### config.mk
export PLATFORM = ihp-sg13g2
export DESIGN_NAME = uart_rx
export DESIGN_NICKNAME = d
export VERILOG_FILES = /design/src/rtl/uart_rx.sv
export SDC_FILE = /design/constraint.sdc
export NUM_CORES = 1
export LEC_CHECK = 0
export BUFFER_PORTS_ARGS = -buffer_cell sg13g2_buf_2
export CAP_MARGIN = 20
export CORE_ASPECT_RATIO = 0.7
export CORE_MARGIN = 30
export CORE_UTILIZATION = 50
export CTS_CLUSTER_DIAMETER = 30
export CTS_CLUSTER_SIZE = 4
export DETAILED_ROUTE_END_ITERATION = 12
export GPL_TIMING_DRIVEN = 1
export PLACE_DENSITY = 0.7
export SLEW_MARGIN = 40
export SYNTH_ARGS = -nofsm -noshare
export SYNTH_HDL_FRONTEND = slang
export SYNTH_SLANG_ARGS = --single-unit
### constraint.sdc
create_clock -name clkin -period 2.3 [get_ports clkin]
set_clock_uncertainty 0.05 [all_clocks]
set_input_delay 0.23 -clock clkin [delete_from_list [all_inputs] [get_ports clkin]]
set_output_delay 0.23 -clock clkin [all_outputs]
set_load 0.05 [all_outputs]
### src/rtl/uart_rx.sv
// 8N1 UART receiver: 2-flop synchronized line, mid-bit sampling, one-cycle
// valid / frame_err pulses, and a RECOVER state that waits out a held-low break.
module uart_rx #(
  parameter int CLKS_PER_BIT = 16
) (
  input  logic       clkin,
  input  logic       rst,
  input  logic       rx,
  output logic [7:0] data,
  output logic       valid,
  output logic       frame_err,
  output logic       busy
);

  typedef enum logic [2:0] {
    IDLE    = 3'd0,
    START   = 3'd1,
    DATA    = 3'd2,
    STOP    = 3'd3,
    RECOVER = 3'd4
  } state_t;

  localparam logic [15:0] HALF_M1 = 16'(CLKS_PER_BIT / 2 - 1);
  localparam logic [15:0] FULL_M1 = 16'(CLKS_PER_BIT - 1);

  logic        r_sync1;
  logic        r_sync2;
  state_t      r_state;
  state_t      w_state_n;
  logic [15:0] r_cnt;
  logic [2:0]  r_bit;
  logic [7:0]  r_shift;
  logic [7:0]  r_data;
  logic        r_valid;
  logic        r_ferr;

  logic        w_rx;
  logic        w_sample;
  logic        w_load;
  logic        w_ferr;
  logic        w_cnt_clr;

  assign w_rx = r_sync2;

  always_ff @(posedge clkin) begin
    if (rst) begin
      r_sync1 <= 1'b1;
      r_sync2 <= 1'b1;
    end else begin
      r_sync1 <= rx;
      r_sync2 <= r_sync1;
    end
  end

  always_comb begin
    w_state_n = r_state;
    w_sample  = 1'b0;
    w_load    = 1'b0;
    w_ferr    = 1'b0;
    case (r_state)
      IDLE: begin
        if (!w_rx) w_state_n = START;
      end
      START: begin
        // A line that is high again at mid-start-bit was only a glitch.
        if (r_cnt == HALF_M1) w_state_n = w_rx ? IDLE : DATA;
      end
      DATA: begin
        if (r_cnt == FULL_M1) begin
          w_sample = 1'b1;
          if (r_bit == 3'd7) w_state_n = STOP;
        end
      end
      STOP: begin
        if (r_cnt == FULL_M1) begin
          if (w_rx) begin
            w_load    = 1'b1;
            w_state_n = IDLE;
          end else begin
            w_ferr    = 1'b1;
            w_state_n = RECOVER;
          end
        end
      end
      RECOVER: begin
        if (w_rx) w_state_n = IDLE;
      end
      default: w_state_n = IDLE;
    endcase
  end

  // The counter only times START/DATA/STOP; it is held at zero while waiting.
  assign w_cnt_clr = (w_state_n != r_state) || w_sample ||
                     (r_state == IDLE) || (r_state == RECOVER);

  always_ff @(posedge clkin) begin
    if (rst) begin
      r_state <= IDLE;
      r_cnt   <= 16'd0;
      r_bit   <= 3'd0;
      r_shift <= 8'h00;
      r_data  <= 8'h00;
      r_valid <= 1'b0;
      r_ferr  <= 1'b0;
    end else begin
      r_state <= w_state_n;
      r_cnt   <= w_cnt_clr ? 16'd0 : 16'(r_cnt + 16'd1);
      if (r_state == START && w_state_n == DATA) begin
        r_bit <= 3'd0;
      end else if (w_sample) begin
        r_bit          <= 3'(r_bit + 3'd1);
        r_shift[r_bit] <= w_rx;
      end
      if (w_load) r_data <= r_shift;
      r_valid <= w_load;
      r_ferr  <= w_ferr;
    end
  end

  assign data      = r_data;
  assign valid     = r_valid;
  assign frame_err = r_ferr;
  assign busy      = (r_state != IDLE);

endmodule

==> results of run 1 <==
layout by cell type (no fill, tap or decap):
cell type	count
sg13g2_nor2b_1	8
sg13g2_buf_4	9
sg13g2_nand2b_1	4
sg13g2_buf_2	13
sg13g2_xnor2_1	5
sg13g2_buf_1	9
sg13g2_nand4_1	9
sg13g2_inv_1	10
sg13g2_and4_1	6
sg13g2_and3_1	1
sg13g2_tiehi	42
sg13g2_or4_1	3
sg13g2_nor3_2	2
sg13g2_dfrbpq_1	42
sg13g2_nor2_1	30
sg13g2_o21ai_1	2
sg13g2_or2_1	3
sg13g2_xor2_1	13
sg13g2_a21oi_1	11
sg13g2_nor4_1	4
sg13g2_nand3_1	9
sg13g2_nand2_1	24
sg13g2_and2_1	7
sg13g2_nor3_1	1
sg13g2_or3_1	1
sg13g2_a21o_1	1
sg13g2_mux2_1	8
sg13g2_a22oi_1	1
cell type report:
class | instances | area [sq um] | share of cell area [%]
Timing Repair Buffer | 22 | 183 | 4.27
Clock buffer | 9 | 131 | 3.04
Multi-Input combinational cell | 153 | 1560 | 36.4
Clock inverter | 6 | 32.7 | 0.761
Inverter | 4 | 21.8 | 0.507
Tie cell | 42 | 305 | 7.10
Sequential cell | 42 | 2060 | 47.9
cells by family after synthesis:
logic type | Yosys count | share of synthesized area, %
muxes | 8 | 3.88
and+or+nand+nor | 112 | 27.0
xor gates and xnor gates | 18 | 6.98
other | 1 | 0.194
buffers and inverters | 14 | 3.20
DFF | 42 | 54.9
AOI/OAI and AO/OA | 15 | 3.78
routing by layer:
metal   vias up  global-route usage (%)  share of wire (%)
Metal5        -                       0                  0
Metal4        0                       0               0.93
Metal3       14                    7.18                 49
Metal2      633                    7.75                 50
Metal1      835                       -                  -
cells in the mapped netlist, drive strengths merged:
cell / number
dfrbpq: 42
nor2: 30
nand2: 24
xor2: 13
a21oi: 11
buf: 10
nand3: 9
nand4: 9
mux2: 8
nor2b: 8
and2: 7
and4: 6
xnor2: 5
inv: 4
nand2b: 4
nor4: 4
nor3: 3
or2: 3
or4: 3
o21ai: 2
a21o: 1
a22oi: 1
and3: 1
or3: 1
tiehi: 1
metrics by stage:
step / area (sq um) / worst slack, ns / utilization, % / std cells / hold slack, ns
3_5_place_dp: 4130 / 0.585 / 55.7 / 263 / 0.221
4_1_cts: 4290 / 0.544 / 57.9 / 278 / 0.102
6_report: 4290 / 0.557 / 57.9 / 278 / 0.113
2_1_floorplan: 4040 / 0.941 / - / 251 / 0.216
5_1_grt: 4290 / 0.355 / 57.9 / 278 / 0.0815
3_3_place_gp: 4130 / 0.670 / 55.7 / 263 / 0.219
sequential cells by signal, indices dropped and copies added (netlist names):
signal	flops
r_shift	8
r_state	3
valid	1
r_bit	3
r_cnt	16
r_sync2	1
data	8
frame_err	1
r_sync1	1
power by group:
part / internal, mW / switching, mW
Sequential: 0.985 / 0.00172
Clock: 0.151 / 0.168
Combinational: 0.00586 / 0.0199
Total: 1.14 / 0.190
how the worst max path moves through the flow:
stage	from	endpoint	slack, ns	cells past startpoint
global placement	r_cnt[3]$_SDFF_PP0_	r_cnt[11]$_SDFF_PP0_	0.67	6
global route	r_cnt[0]$_SDFF_PP0_	r_cnt[10]$_SDFF_PP0_	0.35	6
floorplan	r_cnt[7]$_SDFF_PP0_	r_shift[3]$_SDFFE_PP0P_	0.94	6
detailed placement	r_cnt[0]$_SDFF_PP0_	r_cnt[7]$_SDFF_PP0_	0.59	6
finish	r_cnt[0]$_SDFF_PP0_	r_cnt[7]$_SDFF_PP0_	0.56	6
CTS	r_cnt[0]$_SDFF_PP0_	r_cnt[7]$_SDFF_PP0_	0.54	6
==> metrics.txt, run 1 <==
# TYPE chip_impl_metric gauge
chip_impl_metric{name="maximum_number_of_pins_on_one_net_before_global_route_repair",unit=""} 9
chip_impl_metric{name="drc",unit=""} 0
chip_impl_metric{name="ir_worst_vdd",unit="mV"} 2.53
chip_impl_info{name="start_kind",value="flop"} 1
chip_impl_metric{name="synth_cell_types",unit=""} 29
chip_impl_metric{name="cell_count_after_synthesis",unit=""} 210
chip_impl_info{name="r2r-start",value="r_cnt[0]$_SDFF_PP0_"} 1
chip_impl_metric{name="insertion_delay",unit="ns"} 0.23
chip_impl_metric{name="cts_setup_buffers",unit=""} 0
chip_impl_metric{name="setup.reg_to_reg.worst_slack",unit="ns"} 0.56
chip_impl_metric{name="core_area",unit="sq um"} 7410
chip_impl_metric{name="report.final.setup_viol",unit=""} 0
chip_impl_info{name="timing.critical_path.cells",value="nand4_1 > nor4_1 > nor2_1 > o21ai_1 > buf_1 > nor2_1"} 1
chip_impl_metric{name="drv.max_cap_violation_count",unit=""} 0
chip_impl_metric{name="drtIter0Drc",unit=""} 69
chip_impl_info{name="hp-class",value="primary input to flop"} 1
chip_impl_metric{name="port-buffer-count",unit=""} 13
chip_impl_metric{name="initial_utilization",unit="%"} 50.5
chip_impl_metric{name="place.gp.congestion",unit=""} 0.471
chip_impl_metric{name="pins_over_their_fanout_limit",unit=""} 0
chip_impl_info{name="post_synth_main_area_contributors",value="sg13g2_dfrbpq_1, sg13g2_nor2_1, sg13g2_xor2_1"} 1
chip_impl_metric{name="synth_seq_cells",unit=""} 42
chip_impl_metric{name="cts.repair.resized",unit=""} 0
chip_impl_info{name="cts.root.buffer_cell",value="sg13g2_buf_4"} 1
chip_impl_metric{name="dr_total_vias",unit=""} 1482
chip_impl_info{name="post-synth-top-area-cell",value="sg13g2_dfrbpq_1"} 1
chip_impl_metric{name="die_height",unit="um"} 132
chip_impl_metric{name="maxSlewViolCount",unit=""} 0
chip_impl_info{name="cts_tree",value="done"} 1
chip_impl_metric{name="antennaDiodeCount",unit=""} 0
chip_impl_metric{name="grt_pass1_wl",unit="um"} 9020
chip_impl_metric{name="clk_pin_slew",unit="ns"} 0.04
chip_impl_metric{name="post_route_cells_drive_above_1_share",unit="%"} 8.63
chip_impl_metric{name="first_global_vias",unit=""} 1577
chip_impl_metric{name="place.detailed.hpwl",unit="um"} 4020
chip_impl_metric{name="synthesis.area",unit="sq um"} 3740
chip_impl_metric{name="synth.top_cell.area_share",unit="%"} 54.9
chip_impl_metric{name="ant_nets",unit=""} 0
chip_impl_metric{name="cts.sinks",unit=""} 42
chip_impl_metric{name="groute.usage.overall",unit="%"} 3.73
chip_impl_metric{name="grt-ovfl-total",unit=""} 0
chip_impl_metric{name="arrival",unit="ns"} 1.80
chip_impl_metric{name="wl_metal3",unit="um"} 2720
chip_impl_metric{name="synth-seq-area-share",unit="%"} 54.9
chip_impl_metric{name="setup_tns",unit="ns"} 0
chip_impl_metric{name="wirelength_metal2",unit="um"} 2730
chip_impl_metric{name="metal4RoutedLength",unit="um"} 51
chip_impl_metric{name="area_delta_synth_final",unit="%"} 14.6
chip_impl_metric{name="row_count",unit=""} 19
chip_impl_metric{name="powerDensity",unit="nW/um^2"} 310
chip_impl_metric{name="ys.warnings.count",unit=""} 1
chip_impl_info{name="crit_family",value="simple AND/OR/NAND/NOR gates"} 1
chip_impl_metric{name="fin_crit",unit="ns"} 1.74
chip_impl_metric{name="final.fill_count",unit=""} 410
chip_impl_metric{name="design.die.area",unit="sq um"} 21600
chip_impl_info{name="worst_path_most_repeated_cell",value="sg13g2_nor2_1"} 1
chip_impl_metric{name="route.detailed.vias_per_inst",unit=""} 5.33
chip_impl_metric{name="static-leakage-power",unit="nW"} 208
chip_impl_info{name="hold_start",value="rx"} 1
chip_impl_metric{name="dr.pass1.iters",unit=""} 4
chip_impl_metric{name="fp.dieW",unit="um"} 163
chip_impl_metric{name="ioPinCount",unit=""} 14
chip_impl_metric{name="worstHoldPathCells",unit=""} 2
chip_impl_info{name="rr_endpoint",value="r_cnt[7]$_SDFF_PP0_"} 1
chip_impl_metric{name="cp_slowest_stage_delay",unit="ns"} 0.39
chip_impl_metric{name="worst_slew_pin_slew",unit="ns"} 0.386
chip_impl_metric{name="holdBufCountCts",unit=""} 0
chip_impl_metric{name="worst_r2r_path_depth",unit=""} 6
chip_impl_metric{name="fmaxAchievable",unit="GHz"} 0.574
chip_impl_metric{name="postRouteWirelength",unit="um"} 5500
chip_impl_metric{name="n_taps",unit=""} 0
chip_impl_metric{name="layout_worst_path_cycle_share",unit="%"} 75.8
chip_impl_metric{name="routedWlPerCell",unit="um"} 19.8
chip_impl_info{name="min_delay_worst_endpoint",value="r_sync1$_SDFF_PP1_"} 1
chip_impl_metric{name="clk_path_buf_depth",unit=""} 2
chip_impl_info{name="outcome",value="finished, final reports clean"} 1
chip_impl_metric{name="biggest_fanout_along_the_worst_timing_path",unit=""} 8
chip_impl_info{name="timing.critical_path.slowest_stage_cell",value="sg13g2_nor4_1"} 1
chip_impl_info{name="worstSetupPathType",value="flop to flop"} 1
chip_impl_metric{name="critical_path_required",unit="ns"} 2.36
chip_impl_info{name="grt_setup_unrepaired",value="no"} 1
chip_impl_metric{name="worstPathBufferInverterCount",unit=""} 1
chip_impl_metric{name="syn_avg_cell_area",unit="sq um"} 17.8
chip_impl_metric{name="timing_hold_violations_final",unit=""} 0
chip_impl_metric{name="antenna_found_initial",unit=""} 0
chip_impl_metric{name="finalNetCount",unit=""} 277
chip_impl_metric{name="max_slew_margin",unit="%"} 84.6
chip_impl_metric{name="total_power",unit="mW"} 1.33
chip_impl_metric{name="tritoncts_buffer_count",unit=""} 9
chip_impl_metric{name="htree_num_levels",unit=""} 3
chip_impl_info{name="setup.worst_path.end_class",value="flop"} 1
(Power assumes the default switching activity.)
==> run 2, diff against run 1 <==
--- a/config.mk
+++ b/config.mk
@@ -5,6 +5,7 @@
 export SDC_FILE = /design/constraint.sdc
 export NUM_CORES = 1
 export LEC_CHECK = 0
+export ABC_AREA = 1
 export BUFFER_PORTS_ARGS = -buffer_cell sg13g2_buf_2
 export CAP_MARGIN = 20
 export CORE_ASPECT_RATIO = 0.7
==> constraint.sdc (replaced) <==
create_clock -name clkin -period 1.7 [get_ports clkin]
set_clock_uncertainty 0.05 [all_clocks]
set_input_delay 0.17 -clock clkin [delete_from_list [all_inputs] [get_ports clkin]]
set_output_delay 0.17 -clock clkin [all_outputs]
set_load 0.05 [all_outputs]
==> run 2 against run 1 <==
Against the previous run: global-route usage shrank 0.098 points; synthesized area fell by 5.6%; hold slack worse by 0.062 ns; final cell count up 7.6%; first-iteration DRC count down 26%; register-to-register slack worse by 0.44 ns; sequential power up 36%; via count increased by 1.3%; clock power is 33% higher; count of clock-buffer cells in the layout unchanged; non-clock buffer count grew 1; critical path depth increased by 3; critical path type unchanged; highest routed layer unchanged.
==> metrics.txt, run 2 <==
# TYPE chip_impl_metric gauge
chip_impl_metric{name="critical_path_required",unit="ns"} 1.77
chip_impl_info{name="yosys.cell_count.top_type",value="sg13g2_dfrbpq_1"} 1
chip_impl_metric{name="wirelength_metal2",unit="um"} 2490
chip_impl_metric{name="groute.usage.overall",unit="%"} 3.63
chip_impl_metric{name="drv.max_cap_violation_count",unit=""} 0
chip_impl_metric{name="ant_nets",unit=""} 0
chip_impl_info{name="start_kind",value="flop"} 1
chip_impl_metric{name="postRouteWirelength",unit="um"} 5130
chip_impl_metric{name="fmaxAchievable",unit="GHz"} 0.630
chip_impl_metric{name="final.fill_count",unit=""} 373
chip_impl_metric{name="ir_worst_vdd",unit="mV"} 2.47
chip_impl_metric{name="place.detailed.hpwl",unit="um"} 3980
chip_impl_metric{name="setup_tns",unit="ns"} 0
chip_impl_metric{name="clk_path_buf_depth",unit=""} 2
chip_impl_metric{name="worstPathBufferInverterCount",unit=""} 0
chip_impl_info{name="timing.critical_path.cells",value="nand2_2 > nor3_2 > nand4_1 > nor3_2 > nand4_1 > nor3_2 > nand2_1 > nand2_1 > nor2b_2"} 1
chip_impl_metric{name="clk_pin_slew",unit="ns"} 0.05
chip_impl_metric{name="fin_cells",unit=""} 299
chip_impl_metric{name="routedWlPerCell",unit="um"} 17.1
chip_impl_metric{name="setup_slack",unit="ns"} 0.113
chip_impl_metric{name="report.final.setup_viol",unit=""} 0
chip_impl_metric{name="cell_count_after_synthesis",unit=""} 224
chip_impl_metric{name="worst_hold_slack",unit="ns"} 0.0512
chip_impl_metric{name="post_route_cells_drive_above_1_share",unit="%"} 10.0
chip_impl_metric{name="pins_over_their_fanout_limit",unit=""} 0
chip_impl_metric{name="synth_seq_cells",unit=""} 42
chip_impl_info{name="final_cell_mix",value="sg13g2_inv_1, sg13g2_dfrbpq_1, sg13g2_tiehi"} 1
chip_impl_info{name="timing.critical_path.slowest_stage_cell",value="sg13g2_nand4_1"} 1
chip_impl_metric{name="detailed_place.area",unit="sq um"} 3960
chip_impl_info{name="cts_tree",value="done"} 1
chip_impl_info{name="hp-class",value="primary input to flop"} 1
chip_impl_metric{name="biggest_fanout_along_the_worst_timing_path",unit=""} 4
chip_impl_info{name="synth_top_flop_cell",value="sg13g2_dfrbpq_1"} 1
chip_impl_metric{name="maximum_number_of_pins_on_one_net_before_global_route_repair",unit=""} 9
chip_impl_metric{name="fp.dieW",unit="um"} 160
chip_impl_info{name="crit_family",value="simple AND/OR/NAND/NOR gates"} 1
chip_impl_metric{name="wl_metal3",unit="um"} 2610
chip_impl_metric{name="dr_total_vias",unit=""} 1502
chip_impl_metric{name="total_power",unit="mW"} 1.80
chip_impl_metric{name="tritoncts_buffer_count",unit=""} 9
chip_impl_metric{name="insertion_delay",unit="ns"} 0.23
chip_impl_metric{name="static-leakage-power",unit="nW"} 178
chip_impl_metric{name="arrival",unit="ns"} 1.65
chip_impl_metric{name="cp_slowest_stage_delay",unit="ns"} 0.22
chip_impl_metric{name="port-buffer-count",unit=""} 13
chip_impl_metric{name="first_global_vias",unit=""} 1582
chip_impl_info{name="worstSetupPathType",value="flop to flop"} 1
chip_impl_metric{name="dr.pass1.iters",unit=""} 4
chip_impl_metric{name="synth_cell_types",unit=""} 22
chip_impl_metric{name="drtIter0Drc",unit=""} 51
chip_impl_metric{name="grt_pass1_wl",unit="um"} 8670
chip_impl_metric{name="powerDensity",unit="nW/um^2"} 433
chip_impl_info{name="grt_setup_unrepaired",value="yes"} 1
chip_impl_metric{name="pre_cts_slack",unit="ns"} 0.0367
chip_impl_metric{name="ioPinCount",unit=""} 14
chip_impl_info{name="post_synth_main_area_contributors",value="sg13g2_dfrbpq_1, sg13g2_nor2_1, sg13g2_nor3_1"} 1
chip_impl_info{name="post_synth_most_frequent_cells",value="sg13g2_dfrbpq_1, sg13g2_inv_1, sg13g2_nor2_1"} 1
chip_impl_metric{name="synth.top_cell.area_share",unit="%"} 58.2
chip_impl_metric{name="ys.warnings.count",unit=""} 1
chip_impl_info{name="cts.root.buffer_cell",value="sg13g2_buf_4"} 1
chip_impl_info{name="outcome",value="finished, final reports clean"} 1
chip_impl_metric{name="synthesis.area",unit="sq um"} 3530
chip_impl_metric{name="cts.sinks",unit=""} 42
chip_impl_metric{name="synth-seq-area-share",unit="%"} 58.2
chip_impl_info{name="worst_path_most_repeated_cell",value="sg13g2_nor3_2"} 1
chip_impl_metric{name="finalNetCount",unit=""} 298
chip_impl_metric{name="metal4RoutedLength",unit="um"} 24
chip_impl_metric{name="die_height",unit="um"} 130
chip_impl_metric{name="finalCoreUtilization",unit="%"} 61.2
chip_impl_metric{name="initial_utilization",unit="%"} 52.0
chip_impl_metric{name="grt-ovfl-total",unit=""} 0
chip_impl_metric{name="layout_worst_path_cycle_share",unit="%"} 93.3
chip_impl_metric{name="antenna_found_initial",unit=""} 0
chip_impl_metric{name="timing_hold_violations_final",unit=""} 0
chip_impl_info{name="post-synth-top-area-cell",value="sg13g2_dfrbpq_1"} 1
chip_impl_metric{name="max_slew_margin",unit="%"} 92.2
chip_impl_metric{name="htree_num_levels",unit=""} 3
chip_impl_metric{name="worst_slew_pin_slew",unit="ns"} 0.196
chip_impl_metric{name="design.die.area",unit="sq um"} 20900
chip_impl_metric{name="fin_crit",unit="ns"} 1.59
chip_impl_metric{name="largest_reg_flops",unit=""} 16
chip_impl_metric{name="antennaDiodeCount",unit=""} 0
chip_impl_metric{name="final_area",unit="sq um"} 4160
chip_impl_info{name="setup.worst_path.end_class",value="flop"} 1
chip_impl_info{name="most_common_library_cell_in_the_layout_ignoring_fill_and_taps",value="sg13g2_inv_1"} 1
chip_impl_metric{name="place.detailed.instances",unit=""} 281
chip_impl_metric{name="drc",unit=""} 0
chip_impl_metric{name="n_taps",unit=""} 0
chip_impl_info{name="registers.top_by_ff_count",value="r_cnt"} 1
chip_impl_metric{name="maxSlewViolCount",unit=""} 0
chip_impl_metric{name="core_area",unit="sq um"} 6790
chip_impl_metric{name="place.gp.congestion",unit=""} 0.490
chip_impl_metric{name="area_delta_synth_final",unit="%"} 17.7
chip_impl_metric{name="syn_avg_cell_area",unit="sq um"} 15.8
chip_impl_metric{name="row_count",unit=""} 18
chip_impl_metric{name="route.detailed.vias_per_inst",unit=""} 5.02
run 2: cell types whose count changed in the layout (fill, tap and decap cells not counted), moves of 8 or more:
cell	before	now
sg13g2_mux2_1	8	0
sg13g2_nand2_1	24	15
sg13g2_nor3_1	1	27
sg13g2_xor2_1	13	0
sg13g2_inv_1	10	44
sg13g2_o21ai_1	2	15
run 2: metal layers:
metal | track usage (%) | vias up | part of all wire [%]
Metal1 | - | 862 | -
Metal2 | 7.90 | 632 | 49
Metal3 | 6.71 | 8 | 51
Metal4 | 0 | 0 | 0.47
Metal5 | 0 | - | 0
run 2: cell type report:
type,instances,area [sq um],share of cell area [%]
Sequential cell,42,2060,49.5
Tie cell,42,305,7.33
Multi-Input combinational cell,139,1240,29.7
Timing Repair Buffer,23,191,4.58
Clock buffer,9,131,3.14
Clock inverter,6,32.7,0.785
Inverter,38,207,4.97
run 2: power by group:
group | switching, mW | total, mW | internal, mW
Clock | 0.221 | 0.426 | 0.205
Sequential | 0.00221 | 1.34 | 1.33
Combinational | 0.0294 | 0.0382 | 0.00885
Total | 0.253 | 1.80 | 1.55
run 2: path summary, 6_finish.rpt:
kind                  startpoint              endpoint  slack (ns)  cells after the start
max reg2reg  r_cnt[0]$_SDFF_PP0_  r_cnt[15]$_SDFF_PP0_        0.11                      9
min reg2reg   r_sync1$_SDFF_PP1_    r_sync2$_SDFF_PP1_        0.22                      1
max          r_cnt[0]$_SDFF_PP0_  r_cnt[15]$_SDFF_PP0_        0.11                      9
min                           rx    r_sync1$_SDFF_PP1_        0.05                      2
run 2: timing repair:
action,CTS,global route
hold buffers,0,0
resized for setup,0,1
setup endpoints to repair,0,6
setup buffers,0,3
run 2: kinds of logic (layout without fill, tap and decap cells):
| group | count (synthesis) | in the layout | share of synthesized area, % |
|---|---|---|---|
| simple gates | 104 | 104 | 25.4 |
| buf+inv | 42 | 76 | 6.93 |
| other cells | 1 | 42 | 0.205 |
| compound gates | 33 | 33 | 8.47 |
| xor+xnor | 2 | 2 | 0.821 |
| flops | 42 | 42 | 58.2 |
==> run 3, diff against run 2 <==
--- a/config.mk
+++ b/config.mk
@@ -10,12 +10,12 @@
 export CAP_MARGIN = 20
 export CORE_ASPECT_RATIO = 0.7
 export CORE_MARGIN = 30
-export CORE_UTILIZATION = 50
+export CORE_UTILIZATION = 55
 export CTS_CLUSTER_DIAMETER = 30
 export CTS_CLUSTER_SIZE = 4
 export DETAILED_ROUTE_END_ITERATION = 12
 export GPL_TIMING_DRIVEN = 1
-export PLACE_DENSITY = 0.7
+export PLACE_DENSITY = 0.77
 export SLEW_MARGIN = 40
 export SYNTH_ARGS = -nofsm -noshare
 export SYNTH_HDL_FRONTEND = slang
==> run 3 against run 2 <==
Against the previous run: routed wire length rose by 10%; count of clock-buffer cells in the layout did not move; final area rose by 1.5%; largest power group unchanged.
==> metrics.txt, run 3 (synthesis results as in run 2) <==
# TYPE chip_impl_metric gauge
chip_impl_metric{name="groute.usage.overall",unit="%"} 4.08
chip_impl_info{name="timing.critical_path.cells",value="nand2_2 > nor3_2 > nand4_1 > nor3_2 > nand4_1 > buf_2 > nor3_2 > nand2_1 > nand2_1 > nor2b_2"} 1
chip_impl_metric{name="first_global_vias",unit=""} 1604
chip_impl_info{name="worst_path_most_repeated_cell",value="sg13g2_nor3_2"} 1
chip_impl_metric{name="place.detailed.hpwl",unit="um"} 4340
chip_impl_metric{name="core_area",unit="sq um"} 6140
chip_impl_metric{name="place.detailed.instances",unit=""} 285
chip_impl_metric{name="fin_crit",unit="ns"} 1.64
chip_impl_info{name="timing.critical_path.slowest_stage_cell",value="sg13g2_nand4_1"} 1
chip_impl_info{name="most_common_library_cell_in_the_layout_ignoring_fill_and_taps",value="sg13g2_inv_1"} 1
chip_impl_metric{name="drv.max_cap_violation_count",unit=""} 0
chip_impl_metric{name="maxSlewViolCount",unit=""} 0
chip_impl_metric{name="initial_utilization",unit="%"} 57.6
chip_impl_metric{name="p_sw_share",unit="%"} 13.9
chip_impl_metric{name="tritoncts_buffer_count",unit=""} 9
chip_impl_metric{name="antennaDiodeCount",unit=""} 0
chip_impl_metric{name="drtIter0Drc",unit=""} 50
chip_impl_metric{name="design.die.area",unit="sq um"} 19800
chip_impl_info{name="registers.top_by_ff_count",value="r_cnt"} 1
chip_impl_metric{name="routedWlPerCell",unit="um"} 18.4
chip_impl_info{name="final_cell_mix",value="sg13g2_inv_1, sg13g2_tiehi, sg13g2_dfrbpq_1"} 1
chip_impl_metric{name="htree_num_levels",unit=""} 3
chip_impl_metric{name="cts.sinks",unit=""} 42
chip_impl_metric{name="detailed_place.area",unit="sq um"} 3990
chip_impl_metric{name="arrival",unit="ns"} 1.70
chip_impl_info{name="start_kind",value="flop"} 1
chip_impl_metric{name="internal_power",unit="mW"} 1.55
chip_impl_metric{name="ir_worst_vdd",unit="mV"} 2.58
chip_impl_metric{name="die_height",unit="um"} 127
chip_impl_metric{name="fp.dieW",unit="um"} 156
chip_impl_metric{name="route.detailed.vias_per_inst",unit=""} 5.05
chip_impl_metric{name="max_slew_margin",unit="%"} 90.9
chip_impl_metric{name="insertion_delay",unit="ns"} 0.23
chip_impl_metric{name="drc",unit=""} 0
chip_impl_metric{name="finalCoreUtilization",unit="%"} 68.8
chip_impl_metric{name="worst_slew_pin_slew",unit="ns"} 0.229
chip_impl_metric{name="fin_cells",unit=""} 307
chip_impl_metric{name="area_delta_synth_final",unit="%"} 19.4
chip_impl_metric{name="row_count",unit=""} 17
chip_impl_info{name="worstSetupPathType",value="flop to flop"} 1
chip_impl_metric{name="place.gp.congestion",unit=""} 0.466
chip_impl_info{name="cts.root.buffer_cell",value="sg13g2_buf_4"} 1
chip_impl_info{name="setup.worst_path.end_class",value="flop"} 1
chip_impl_metric{name="total_power",unit="mW"} 1.80
chip_impl_info{name="cts_tree",value="done"} 1
chip_impl_metric{name="postRouteWirelength",unit="um"} 5640
chip_impl_metric{name="finalNetCount",unit=""} 306
chip_impl_metric{name="report.final.setup_viol",unit=""} 0
chip_impl_metric{name="grt-ovfl-total",unit=""} 0
chip_impl_metric{name="largest_reg_flops",unit=""} 16
chip_impl_metric{name="flop_pwr_share",unit="%"} 74.3
chip_impl_metric{name="combinationalPowerShare",unit="%"} 2.2
chip_impl_metric{name="powerDensity",unit="nW/um^2"} 426
chip_impl_metric{name="pins_over_their_fanout_limit",unit=""} 0
chip_impl_info{name="outcome",value="finished, final reports clean"} 1
chip_impl_metric{name="static-leakage-power",unit="nW"} 137
chip_impl_metric{name="port-buffer-count",unit=""} 13
chip_impl_metric{name="clk_path_buf_depth",unit=""} 2
chip_impl_metric{name="n_taps",unit=""} 0
chip_impl_metric{name="maximum_number_of_pins_on_one_net_before_global_route_repair",unit=""} 9
chip_impl_info{name="crit_family",value="simple AND/OR/NAND/NOR gates"} 1
chip_impl_metric{name="layout_worst_path_cycle_share",unit="%"} 96.5
chip_impl_metric{name="worstPathBufferInverterCount",unit=""} 1
chip_impl_metric{name="ant_nets",unit=""} 0
chip_impl_metric{name="holdBufCountCts",unit=""} 0
chip_impl_metric{name="antenna_found_initial",unit=""} 0
chip_impl_metric{name="ioPinCount",unit=""} 14
chip_impl_metric{name="biggest_fanout_along_the_worst_timing_path",unit=""} 4
chip_impl_metric{name="pwr-share-clk",unit="%"} 23.5
chip_impl_metric{name="grt_pass1_wl",unit="um"} 9060
chip_impl_metric{name="critical_path_required",unit="ns"} 1.76
chip_impl_metric{name="dr_total_vias",unit=""} 1550
chip_impl_metric{name="cp_slowest_stage_delay",unit="ns"} 0.25
chip_impl_metric{name="dr.pass1.iters",unit=""} 4
chip_impl_metric{name="total_net_switching_power",unit="uW"} 250
chip_impl_metric{name="final_area",unit="sq um"} 4220
chip_impl_metric{name="clk_pin_slew",unit="ns"} 0.05
chip_impl_metric{name="post_route_cells_drive_above_1_share",unit="%"} 11.4
chip_impl_metric{name="fmaxAchievable",unit="GHz"} 0.609
chip_impl_metric{name="timing_hold_violations_final",unit=""} 0
chip_impl_info{name="hp-class",value="primary input to flop"} 1
[run 3: cell types whose count changed in the layout (fill, tap and decap cells not counted), sizes merged]
| cell | delta |
|---|---|
| buf | +8 |
[run 3: area by class of cell]
cell class                      count  area [sq um]
Sequential cell                    42          2060
Fill cell                         297          1920
Multi-Input combinational cell    139          1230
Tie cell                           42           305
Timing Repair Buffer               31           252
Inverter                           38           209
Clock buffer                        9           131
Clock inverter                      6          32.7
[run 3: power by group through the flow]
stage                     sequential, mW  clock (mW)  combinational (mW)
after CTS                           1.34       0.440              0.0377
after detailed placement            1.35           0              0.0375
after global placement              1.35           0              0.0369
after floorplan                     1.35           0              0.0293
final                               1.34       0.422              0.0393
after global routing                1.33       0.472              0.0456
[run 3: repair_timing]
action | in CTS | in global routing
setup endpoints to repair | 0 | 13
setup buffers | 0 | 7
gates resized for setup | 0 | 4
[run 3: metrics by stage]
stage               hold WS, ns  TNS [ns]  setup slack [ns]
floorplan                 0.176         0             0.322
global placement          0.210         0            0.0956
detailed placement        0.218         0            0.0987
CTS                      0.0454         0            0.0831
global route             0.0361    -0.150           -0.0818
finish                   0.0556         0            0.0588
[run 3: worst paths after layout]
check                                          from                   end  slack [ns]  cells past startpoint
worst max-delay path            r_cnt[0]$_SDFF_PP0_  r_cnt[15]$_SDFF_PP0_        0.06                     10
worst min-delay path                             rx    r_sync1$_SDFF_PP1_        0.06                      2
worst max register to register  r_cnt[0]$_SDFF_PP0_  r_cnt[15]$_SDFF_PP0_        0.06                     10
worst min register to register  r_cnt[0]$_SDFF_PP0_   r_cnt[0]$_SDFF_PP0_        0.22                      1
[run 3: worst reg2reg max path: stages (launching register included)]
cell and delay [ns]:
sg13g2_dfrbpq_2 0.20, sg13g2_nand2_2 0.08, sg13g2_nor3_2 0.16, sg13g2_nand4_1 0.25, sg13g2_nor3_2 0.20, sg13g2_nand4_1 0.13, sg13g2_buf_2 0.12, sg13g2_nor3_2 0.15
sg13g2_nand2_1 0.07, sg13g2_nand2_1 0.04, sg13g2_nor2b_2 0.09
[run 3: metal layers]
metal	routed length (um)	share of wire (%)	track usage (%)
Metal5	0	0	0
Metal4	50	0.89	0
Metal2	2930	52	9.32
Metal3	2660	47	7.21
